## config.mk

```make
export PLATFORM = asap7
export DESIGN_NAME = auth_cam_ttl
export DESIGN_NICKNAME = d
export VERILOG_FILES = /design/src/rtl/hdu_pkg.sv /design/src/rtl/auth_prio_enc.sv /design/src/rtl/auth_cam_ttl.sv
export SDC_FILE = /design/constraint.sdc
export NUM_CORES = 2
export LEC_CHECK = 0
export BUFFER_PORTS_ARGS = -buffer_cell BUFx2_ASAP7_75t_R
export CAP_MARGIN = 20
export CORE_MARGIN = 2
export CORE_UTILIZATION = 60
export CORNER = WC
export DETAILED_ROUTE_END_ITERATION = 12
export PLACE_DENSITY = 0.81
export SYNTH_ARGS = -nofsm -noshare
export SYNTH_HDL_FRONTEND = slang
export SYNTH_SLANG_ARGS = --single-unit
```

## constraint.sdc

```tcl
# times in ps, capacitances in fF
create_clock -name clk -period 986 [get_ports clk]
set_input_delay 49.3 -clock clk [delete_from_list [all_inputs] [get_ports clk]]
set_output_delay 49.3 -clock clk [all_outputs]
set_load 2 [all_outputs]
```

## src/rtl/hdu_pkg.sv

```systemverilog
// Shared types and constants for the HDU authorisation path.
// Credential field widths are fixed here; table and tag widths are module parameters.
package hdu_pkg;

   localparam int FUNC_ID_WIDTH = 8;
   localparam int TOKEN_WIDTH   = 16;

   typedef enum logic [1:0] {
      CFG_WRITE      = 2'd0,
      CFG_INVALIDATE = 2'd1,
      CFG_FLUSH      = 2'd2,
      CFG_NOP        = 2'd3
   } cfg_op_e;

endpackage

```

## src/rtl/auth_prio_enc.sv

```systemverilog
// Lowest-index priority encoder with a multiple-hit flag.
// Purely combinational so it can be shared with other arbitration logic.
module auth_prio_enc #(
   parameter  int N  = 16,
   localparam int IW = (N > 1) ? $clog2(N) : 1
) (
   input  logic [N-1:0]  match_vec,
   output logic          hit,
   output logic [IW-1:0] index,
   output logic          multi
);

   always_comb begin
      hit   = 1'b0;
      index = '0;
      multi = 1'b0;
      for (int i = 0; i < N; i++) begin
         if (match_vec[i]) begin
            if (hit) begin
               multi = 1'b1;
            end else begin
               hit   = 1'b1;
               index = IW'(i);
            end
         end
      end
   end

endmodule

```

## src/rtl/auth_cam_ttl.sv

```systemverilog
// Credential CAM with per-entry lifetime and a two-stage lookup pipeline.
// Handshakes: a transfer happens on a clock edge where valid and ready are both high.
module auth_cam_ttl
   import hdu_pkg::*;
#(
   parameter  int TABLE_SIZE = 16,
   parameter  int TTL_WIDTH  = 16,
   parameter  int TAG_WIDTH  = 4,
   localparam int IDX_W      = $clog2(TABLE_SIZE)
) (
   input  logic                     clk,
   input  logic                     rst,
   input  logic                     cfg_valid,
   output logic                     cfg_ready,
   input  logic [1:0]               cfg_op,
   input  logic [IDX_W-1:0]         cfg_addr,
   input  logic [FUNC_ID_WIDTH-1:0] cfg_func_id,
   input  logic [TOKEN_WIDTH-1:0]   cfg_token,
   input  logic [TTL_WIDTH-1:0]     cfg_ttl,
   input  logic                     tick,
   input  logic                     lookup_valid,
   output logic                     lookup_ready,
   input  logic [FUNC_ID_WIDTH-1:0] lookup_func_id,
   input  logic [TOKEN_WIDTH-1:0]   lookup_token,
   input  logic [TAG_WIDTH-1:0]     lookup_tag,
   output logic                     rsp_valid,
   input  logic                     rsp_ready,
   output logic                     rsp_pass,
   output logic [IDX_W-1:0]         rsp_index,
   output logic                     rsp_multi,
   output logic [TAG_WIDTH-1:0]     rsp_tag,
   output logic [IDX_W:0]           valid_count
);

   typedef struct packed {
      logic                 pass;
      logic                 multi;
      logic [IDX_W-1:0]     index;
      logic [TAG_WIDTH-1:0] tag;
   } auth_rsp_t;

   logic [TABLE_SIZE-1:0]    valid_q, valid_d;
   logic [FUNC_ID_WIDTH-1:0] func_q  [TABLE_SIZE];
   logic [FUNC_ID_WIDTH-1:0] func_d  [TABLE_SIZE];
   logic [TOKEN_WIDTH-1:0]   token_q [TABLE_SIZE];
   logic [TOKEN_WIDTH-1:0]   token_d [TABLE_SIZE];
   logic [TTL_WIDTH-1:0]     ttl_q   [TABLE_SIZE];
   logic [TTL_WIDTH-1:0]     ttl_d   [TABLE_SIZE];
   logic [IDX_W:0]           count_q, count_d;

   logic                     s1_valid_q, s1_valid_d;
   logic [FUNC_ID_WIDTH-1:0] s1_func_q, s1_func_d;
   logic [TOKEN_WIDTH-1:0]   s1_token_q, s1_token_d;
   logic [TAG_WIDTH-1:0]     s1_tag_q, s1_tag_d;
   logic                     s2_valid_q, s2_valid_d;
   auth_rsp_t                s2_rsp_q, s2_rsp_d;

   logic                     cfg_fire;
   cfg_op_e                  op;
   logic [TABLE_SIZE-1:0]    match_vec;
   logic                     m_hit, m_multi;
   logic [IDX_W-1:0]         m_index;
   logic                     s1_adv, lookup_fire;

   assign cfg_ready   = !rst;
   assign cfg_fire    = cfg_valid && cfg_ready;
   assign op          = cfg_op_e'(cfg_op);
   assign s1_adv      = s1_valid_q && (!s2_valid_q || rsp_ready);
   assign lookup_ready = !s1_valid_q || s1_adv;
   assign lookup_fire = lookup_valid && lookup_ready;

   // Table update: tick ageing first, then any config command overrides it.
   always_comb begin
      valid_d = valid_q;
      func_d  = func_q;
      token_d = token_q;
      ttl_d   = ttl_q;
      for (int i = 0; i < TABLE_SIZE; i++) begin
         if (tick && valid_q[i] && (ttl_q[i] != '0)) begin
            if (ttl_q[i] == TTL_WIDTH'(1)) begin
               valid_d[i] = 1'b0;
               ttl_d[i]   = '0;
            end else begin
               ttl_d[i] = ttl_q[i] - TTL_WIDTH'(1);
            end
         end
         if (cfg_fire) begin
            case (op)
               CFG_WRITE: begin
                  if (cfg_addr == IDX_W'(i)) begin
                     valid_d[i] = 1'b1;
                     func_d[i]  = cfg_func_id;
                     token_d[i] = cfg_token;
                     ttl_d[i]   = cfg_ttl;
                  end
               end
               CFG_INVALIDATE: begin
                  if (cfg_addr == IDX_W'(i)) begin
                     valid_d[i] = 1'b0;
                     ttl_d[i]   = '0;
                  end
               end
               CFG_FLUSH: begin
                  valid_d[i] = 1'b0;
                  ttl_d[i]   = '0;
               end
               default: ;
            endcase
         end
      end
   end

   always_comb begin
      count_d = '0;
      for (int i = 0; i < TABLE_SIZE; i++) begin
         count_d = count_d + (IDX_W + 1)'(valid_q[i]);
      end
   end

   always_comb begin
      match_vec = '0;
      for (int i = 0; i < TABLE_SIZE; i++) begin
         match_vec[i] = valid_q[i] && (func_q[i] == s1_func_q) && (token_q[i] == s1_token_q);
      end
   end

   auth_prio_enc #(.N(TABLE_SIZE)) u_prio (
      .match_vec (match_vec),
      .hit       (m_hit),
      .index     (m_index),
      .multi     (m_multi)
   );

   // S1 holds while S2 is stalled; S2 is loaded only on the transfer edge.
   always_comb begin
      s1_valid_d = s1_valid_q;
      s1_func_d  = s1_func_q;
      s1_token_d = s1_token_q;
      s1_tag_d   = s1_tag_q;
      s2_valid_d = s2_valid_q;
      s2_rsp_d   = s2_rsp_q;
      if (s1_adv) begin
         s1_valid_d = 1'b0;
      end
      if (lookup_fire) begin
         s1_valid_d = 1'b1;
         s1_func_d  = lookup_func_id;
         s1_token_d = lookup_token;
         s1_tag_d   = lookup_tag;
      end
      if (s1_adv) begin
         s2_valid_d     = 1'b1;
         s2_rsp_d.pass  = m_hit;
         s2_rsp_d.multi = m_multi;
         s2_rsp_d.index = m_index;
         s2_rsp_d.tag   = s1_tag_q;
      end else if (rsp_ready) begin
         s2_valid_d = 1'b0;
      end
   end

   always_ff @(posedge clk) begin
      if (rst) begin
         valid_q    <= '0;
         count_q    <= '0;
         s1_valid_q <= 1'b0;
         s1_func_q  <= '0;
         s1_token_q <= '0;
         s1_tag_q   <= '0;
         s2_valid_q <= 1'b0;
         s2_rsp_q   <= '0;
         for (int i = 0; i < TABLE_SIZE; i++) begin
            func_q[i]  <= '0;
            token_q[i] <= '0;
            ttl_q[i]   <= '0;
         end
      end else begin
         valid_q    <= valid_d;
         count_q    <= count_d;
         s1_valid_q <= s1_valid_d;
         s1_func_q  <= s1_func_d;
         s1_token_q <= s1_token_d;
         s1_tag_q   <= s1_tag_d;
         s2_valid_q <= s2_valid_d;
         s2_rsp_q   <= s2_rsp_d;
         func_q     <= func_d;
         token_q    <= token_d;
         ttl_q      <= ttl_d;
      end
   end

   assign rsp_valid   = s2_valid_q;
   assign rsp_pass    = s2_rsp_q.pass;
   assign rsp_multi   = s2_rsp_q.multi;
   assign rsp_index   = s2_rsp_q.index;
   assign rsp_tag     = s2_rsp_q.tag;
   assign valid_count = count_q;

endmodule

```

# Yosys cells after proc, flatten, opt, wreduce, memory -nomap -nowiden
# Cells that the tools add are included.
[word_totals]
regBits = 701
out_inout_bits = 18
input_bits = 80
word_cells = 535
[op_classes]
n_reduce_logical = 108
addsub = 31
mux = 272
n_eq_ne = 65
[op_table]
columns = ["op", "count"]
rows = [
  ["two-way mux 16 bit", 80],
  ["case mux 16 bit (3 select lines)", 16],
  ["== test 16 x 1 -> 1 bit, second input constant", 16],
  ["== test 16 bit", 16],
  ["nonzero test 16 bit", 16],
  ["subtractor 16 x 1 -> 16 bit, second input constant", 16],
  ["two-way mux 1 bit", 131],
  ["== test 8 bit", 16],
  ["two-way mux 4 bit", 29],
  ["logical AND 1 bit", 67],
  ["adder 5 x 1 -> 5 bit", 11],
  ["case mux 1 bit (3 select lines)", 16],
  ["AND reduction 3 bit", 16],
  ["== test 4 bit, second input constant", 8],
  ["== test 4 x 3 -> 1 bit, second input constant", 4],
  ["== test 4 x 2 -> 1 bit, second input constant", 2],
  ["adder 4 x 1 -> 5 bit", 1],
  ["adder 3 x 1 -> 4 bit", 1],
  ["== test 4 x 1 -> 1 bit, second input constant", 1],
  ["logical NOT 4 bit", 1],
  ["nonzero test 2 bit", 2],
  ["adder 2 x 1 -> 3 bit", 1],
  ["logical NOT 1 bit", 3],
  ["adder 1 x 1 -> 2 bit", 1],
  ["other kinds (4)", 5],
]

# Depth between registers and ports, before layout
[depth]
ltp_word = 34
depth_mapped = 12
mapped_depth_nobuf = 12

# Modules after synthesis
# Synthesis repeated with hierarchy kept, for this count alone.
[hier_totals]
hier_cells = 4749
area_unflattened_um2 = 602.154
[modules_own_cells]
columns = ["mod", "area_per_inst_um2", "cells_each", "instances", "seq_area_each_um2"]
rows = [
  ["auth_cam_ttl", 597.211, 4695, 1, 204.412],
  ["auth_prio_enc", 4.943, 54, 1, 0.000],
]

# Worst setup path before layout
# OpenSTA, ideal clock, no wires.
[synth_path]
kind = "register -> register"
start = "reg valid_q[0]"
end = "reg count_q[3], in the netlist valid_count[3]"
setup_ps = 28.1
synth_period_minus_slack_ps = 795.4
path_buffers = 0
path_stages_with_launch = 13
arrival_time_ps = 767.3
slack_ps = 190.6
required_ps = 957.9
path_cell_list = "DFFHQNx1 INVx1 FAx1 FAx1 INVx1 FAx1 INVx1 FAx1 AND2x2 FAx1 FAx1 XOR2x2 AND2x2"
[synth_between]
elab_chain_len = 15
[synth_rtl]
columns = ["item", "line", "text"]
rows = [
  ["start, declared", "auth_cam_ttl.sv:42", "logic [TABLE_SIZE-1:0] valid_q, valid_d;"],
  ["start signal, assigned", "auth_cam_ttl.sv:178", "valid_q <= valid_d;"],
  ["adder 1 x 1 -> 2 bit", "auth_cam_ttl.sv:116", "count_d = count_d + (IDX_W + 1)'(valid_q[i]);"],
  ["adder 2 x 1 -> 3 bit", "auth_cam_ttl.sv:116", ""],
  ["adder 3 x 1 -> 4 bit", "auth_cam_ttl.sv:116", ""],
  ["adder 4 x 1 -> 5 bit", "auth_cam_ttl.sv:116", ""],
  ["adder 5 x 1 -> 5 bit (11 in series)", "auth_cam_ttl.sv:116", ""],
  ["end signal, assigned", "auth_cam_ttl.sv:179", "count_q <= count_d;"],
  ["end, declared", "auth_cam_ttl.sv:49", "logic [IDX_W:0] count_q, count_d;"],
]
# Every way passes these cells.
# A chain may end at the register's enable or synchronous reset.

# Worst setup path after layout
[layout_path]
start = "reg valid_q[11]"
end = "reg count_q[3], in the netlist valid_count[3]"
[layout_between]
elab_chain_len = 5
[layout_rtl]
columns = ["item", "line"]
rows = [
  ["adder 5 x 1 -> 5 bit (5 in series)", "auth_cam_ttl.sv:116"],
]
# Every way passes these cells.

==> results.sh <==
export IMPL_outcome="finished clean"
export IMPL_max_cap_violations=0
export IMPL_ys_flop_type="DFFHQNx1"
export IMPL_synth_seq_cells=701
export IMPL_io_pins=98
export IMPL_critPathLaunchType="flip-flop"
export IMPL_layout_drive_gt1_share=0.401
export IMPL_p_int_mw=0.973
export IMPL_yosysTopAreaCell="DFFHQNx1"
export IMPL_maxSlewViolCount=0
export IMPL_p_sw_mw=0.324
export IMPL_setup_tns_final_ps=0
export IMPL_fmax_ghz=1.13
export IMPL_whs_ps=0.748
export IMPL_wl_per_cell_um=3.57
export IMPL_hold_depth=3
export IMPL_clk_path_buf_depth=3
export IMPL_critPathCaptureType="flip-flop"
export IMPL_fin_crit_sh=0.897
export IMPL_synthesis_nets=4541
export IMPL_cp_data_required_time_ps=1100
export IMPL_clk_latency_ps=148
export IMPL_cts_hold_buf=75
export IMPL_post_dp_cell_area_um2=545
export IMPL_coreArea_um2=956
export IMPL_clock_skew_ps=17.1
export IMPL_p_sw_frac=0.248
export IMPL_die_y_um=35.1
export IMPL_cts_resized_gates=0
export IMPL_m2Wirelength_mm=4.79
export IMPL_grt_start_max_net_pins=132
export IMPL_dp_hpwl_mm=10.0
export IMPL_grt_first_pass_wirelength_mm=21.5
export IMPL_rr_worst_depth=12
export IMPL_nFillCells=4588
export IMPL_ant_nets=0
export IMPL_htreeDepth=2
export IMPL_arrival_ps=998
export IMPL_drt_pass1_iterations=6
export IMPL_grt_overflow=0
export IMPL_hold_viol_final=0
export IMPL_synth_distinct_cells=48
export IMPL_worstHoldEndpoint="ttl_q[79]"
export IMPL_nNetsFinal=4032
export IMPL_regArea_um2=204
export IMPL_rows=114
export IMPL_power_share_combinational=0.110
export IMPL_track_usage=0.141
export IMPL_cts_setup_buffers=0
export IMPL_gp_congestion=0.624
export IMPL_io_buffers=97
export IMPL_worst_pin_slew_ps=309
export IMPL_leakage_nw=7980
export IMPL_synthToLayoutAreaGrowth_pct=-2.76
export IMPL_wl_m4_mm=2.50
export IMPL_cts_sinks=701
export IMPL_finalSetupViolations=0
export IMPL_diodes=0
export IMPL_numCtsBuffers=39
export IMPL_start_util=0.609
export IMPL_hold_path_class="in -> reg"
export IMPL_netlist_top_cells_area="DFFHQNx1 35%, BUFx2 9.7%, OA211x2 9.1%"
export IMPL_die_area_um2=1230
export IMPL_peakVddDrop_uv=1810
export IMPL_cts_tree="done"
export IMPL_ys_seq_area_frac=0.351
export IMPL_num_vias=40600
export IMPL_postLayoutCellArea_um2=566
export IMPL_synth_most_common_cell="BUFx2"
export IMPL_power_frac_clock=0.369
export IMPL_ys_warn_count=1
export IMPL_syn_area_um2=582
export IMPL_cts_root_buf="BUFx8"
export IMPL_clkTransAtPathRegs_ps=25
export IMPL_post_route_drc_count=0
export IMPL_multi_input_area_um2=309
export IMPL_drt_iter0_markers=1209
export IMPL_p_per_area_nw_per_um2=2310
export IMPL_grt_setup_unrepaired="no"
export IMPL_relSlewSlack=0.0355
export IMPL_routed_wl_mm=15.2
export IMPL_synth_common_cells="773 x BUFx2, 701 x DFFHQNx1, 455 x OA211x2"
export IMPL_die_w_um=35.1
export IMPL_async_reset_ff_frac=0
export IMPL_r2r_start="valid_q[11]"
export IMPL_r2r_end="valid_count[3]"
export IMPL_critical_path_class="reg -> reg"
export IMPL_min_period_ps=884
export IMPL_cp_max_fo=4
export IMPL_avgSynthCellArea_um2=0.131
export IMPL_vias_per_cell=9.55
export IMPL_worstHoldStart="cfg_ttl[15]"
export IMPL_syn_inst=4451
export IMPL_grt_pass1_vias=34300
export IMPL_r2r_setup_slack_ps=102
export IMPL_sequentialPowerShare=0.521
export IMPL_dr_wl_m3_mm=7.37
export IMPL_total_power_mw=1.31
export IMPL_netlist_area_leader_share=0.351
## placed cells by master, fill, tap and decap left out, types with 5 or more instances in the layout
master    count
DFFHQNx1    701
AOI211x1      8
AO21x1      175
XOR2x2      193
AO22x1       49
OA21x2       97
BUFx3        12
AND2x2      189
AO221x1      22
OA22x2       23
BUFx2       227
BUFx8         5
AOI22x1      33
BUFx16f      34
AOI221x1      6
AND4x1       91
BUFx5        10
NOR3x1        7
AO32x1      106
AO222x2      10
INVx2         8
OR3x1        71
OR2x2        59
BUFx10        6
NOR2x1       62
OA211x2     455
XNOR2x2     221
INVx1       199
NAND2x1     424
OAI22x1      48
AND5x1       38
AND3x1      165
OR4x1        64
OA222x2       5
AOI21x1      66
OAI21x1      15
FAx1         10
BUFx4f        7
OR5x1        15
## metrics by stage
step,utilization,std cells,setup slack [ps]
floorplan,-,4451,191
global placement,0.570,4111,136
detailed placement,0.570,4111,118
CTS,0.592,4253,110
global route,0.592,4254,73.3
finish,0.592,4254,102
## cells by family after synthesis
| group | synth area share |
|---|---|
| DFF | 0.351 |
| AOI/OAI and AO/OA | 0.226 |
| xor gates and xnor gates | 0.114 |
| adders and majority gates | 0.00419 |
| buffers and inverters | 0.117 |
| and+or+nand+nor | 0.187 |
## registers in the layout, summed over array words and instances (netlist names)
name / flops
token_q: 256
ttl_q: 256
func_q: 128
s1_token_q: 16
valid_q: 16
s1_func_q: 8
valid_count: 5
rsp_index: 4
rsp_tag: 4
s1_tag_q: 4
rsp_multi: 1
rsp_pass: 1
rsp_valid: 1
s1_valid_q: 1
## how the worst max path moves through the flow
| stage | endpoint | cells after the start | startpoint | slack (ps) |
|---|---|---|---|---|
| finish | valid_count[3] | 12 | valid_q[11] | 102 |
| global route | valid_count[3] | 12 | valid_q[11] | 73 |
| CTS | valid_count[3] | 12 | valid_q[11] | 110 |
| detailed placement | valid_count[3] | 12 | valid_q[11] | 118 |
| global placement | valid_count[3] | 12 | valid_q[11] | 136 |
| floorplan | valid_count[3] | 12 | valid_q[0] | 191 |
## layer usage
layer / share of wire / GRT usage
M5: 0.033 / 0.0290
M6: 0.0011 / 0.000197
M7: 0.00099 / 0.000946
M4: 0.16 / 0.0383
M2: 0.31 / 0.326
M3: 0.48 / 0.289
## worst max-delay path: stages, from the launching register on
cell      delay, ps
DFFHQNx1         94
INVx1            46
FAx1            138
FAx1            101
INVx1            35
FAx1             81
INVx1            31
FAx1             89
AND2x2           53
FAx1             51
FAx1             47
XOR2x2           59
AND2x2           28
## power groups by stage
| stage | Combinational (mW) | Clock (mW) | Sequential (mW) |
|---|---|---|---|
| floorplan | 0.114 | 0 | 0.697 |
| global placement | 0.136 | 0 | 0.702 |
| detailed placement | 0.136 | 0 | 0.702 |
| CTS | 0.140 | 0.477 | 0.680 |
| global route | 0.146 | 0.497 | 0.679 |
| finish | 0.144 | 0.482 | 0.679 |
## final cells by class
class	count	share of cell area
Clock inverter	8	0.00147
Sequential cell	701	0.361
Inverter	209	0.0165
Timing Repair Buffer	248	0.0336
Clock buffer	59	0.0260
Multi-Input combinational cell	2743	0.546
Tap cell	286	0.0147
(Power assumes the default switching activity.)
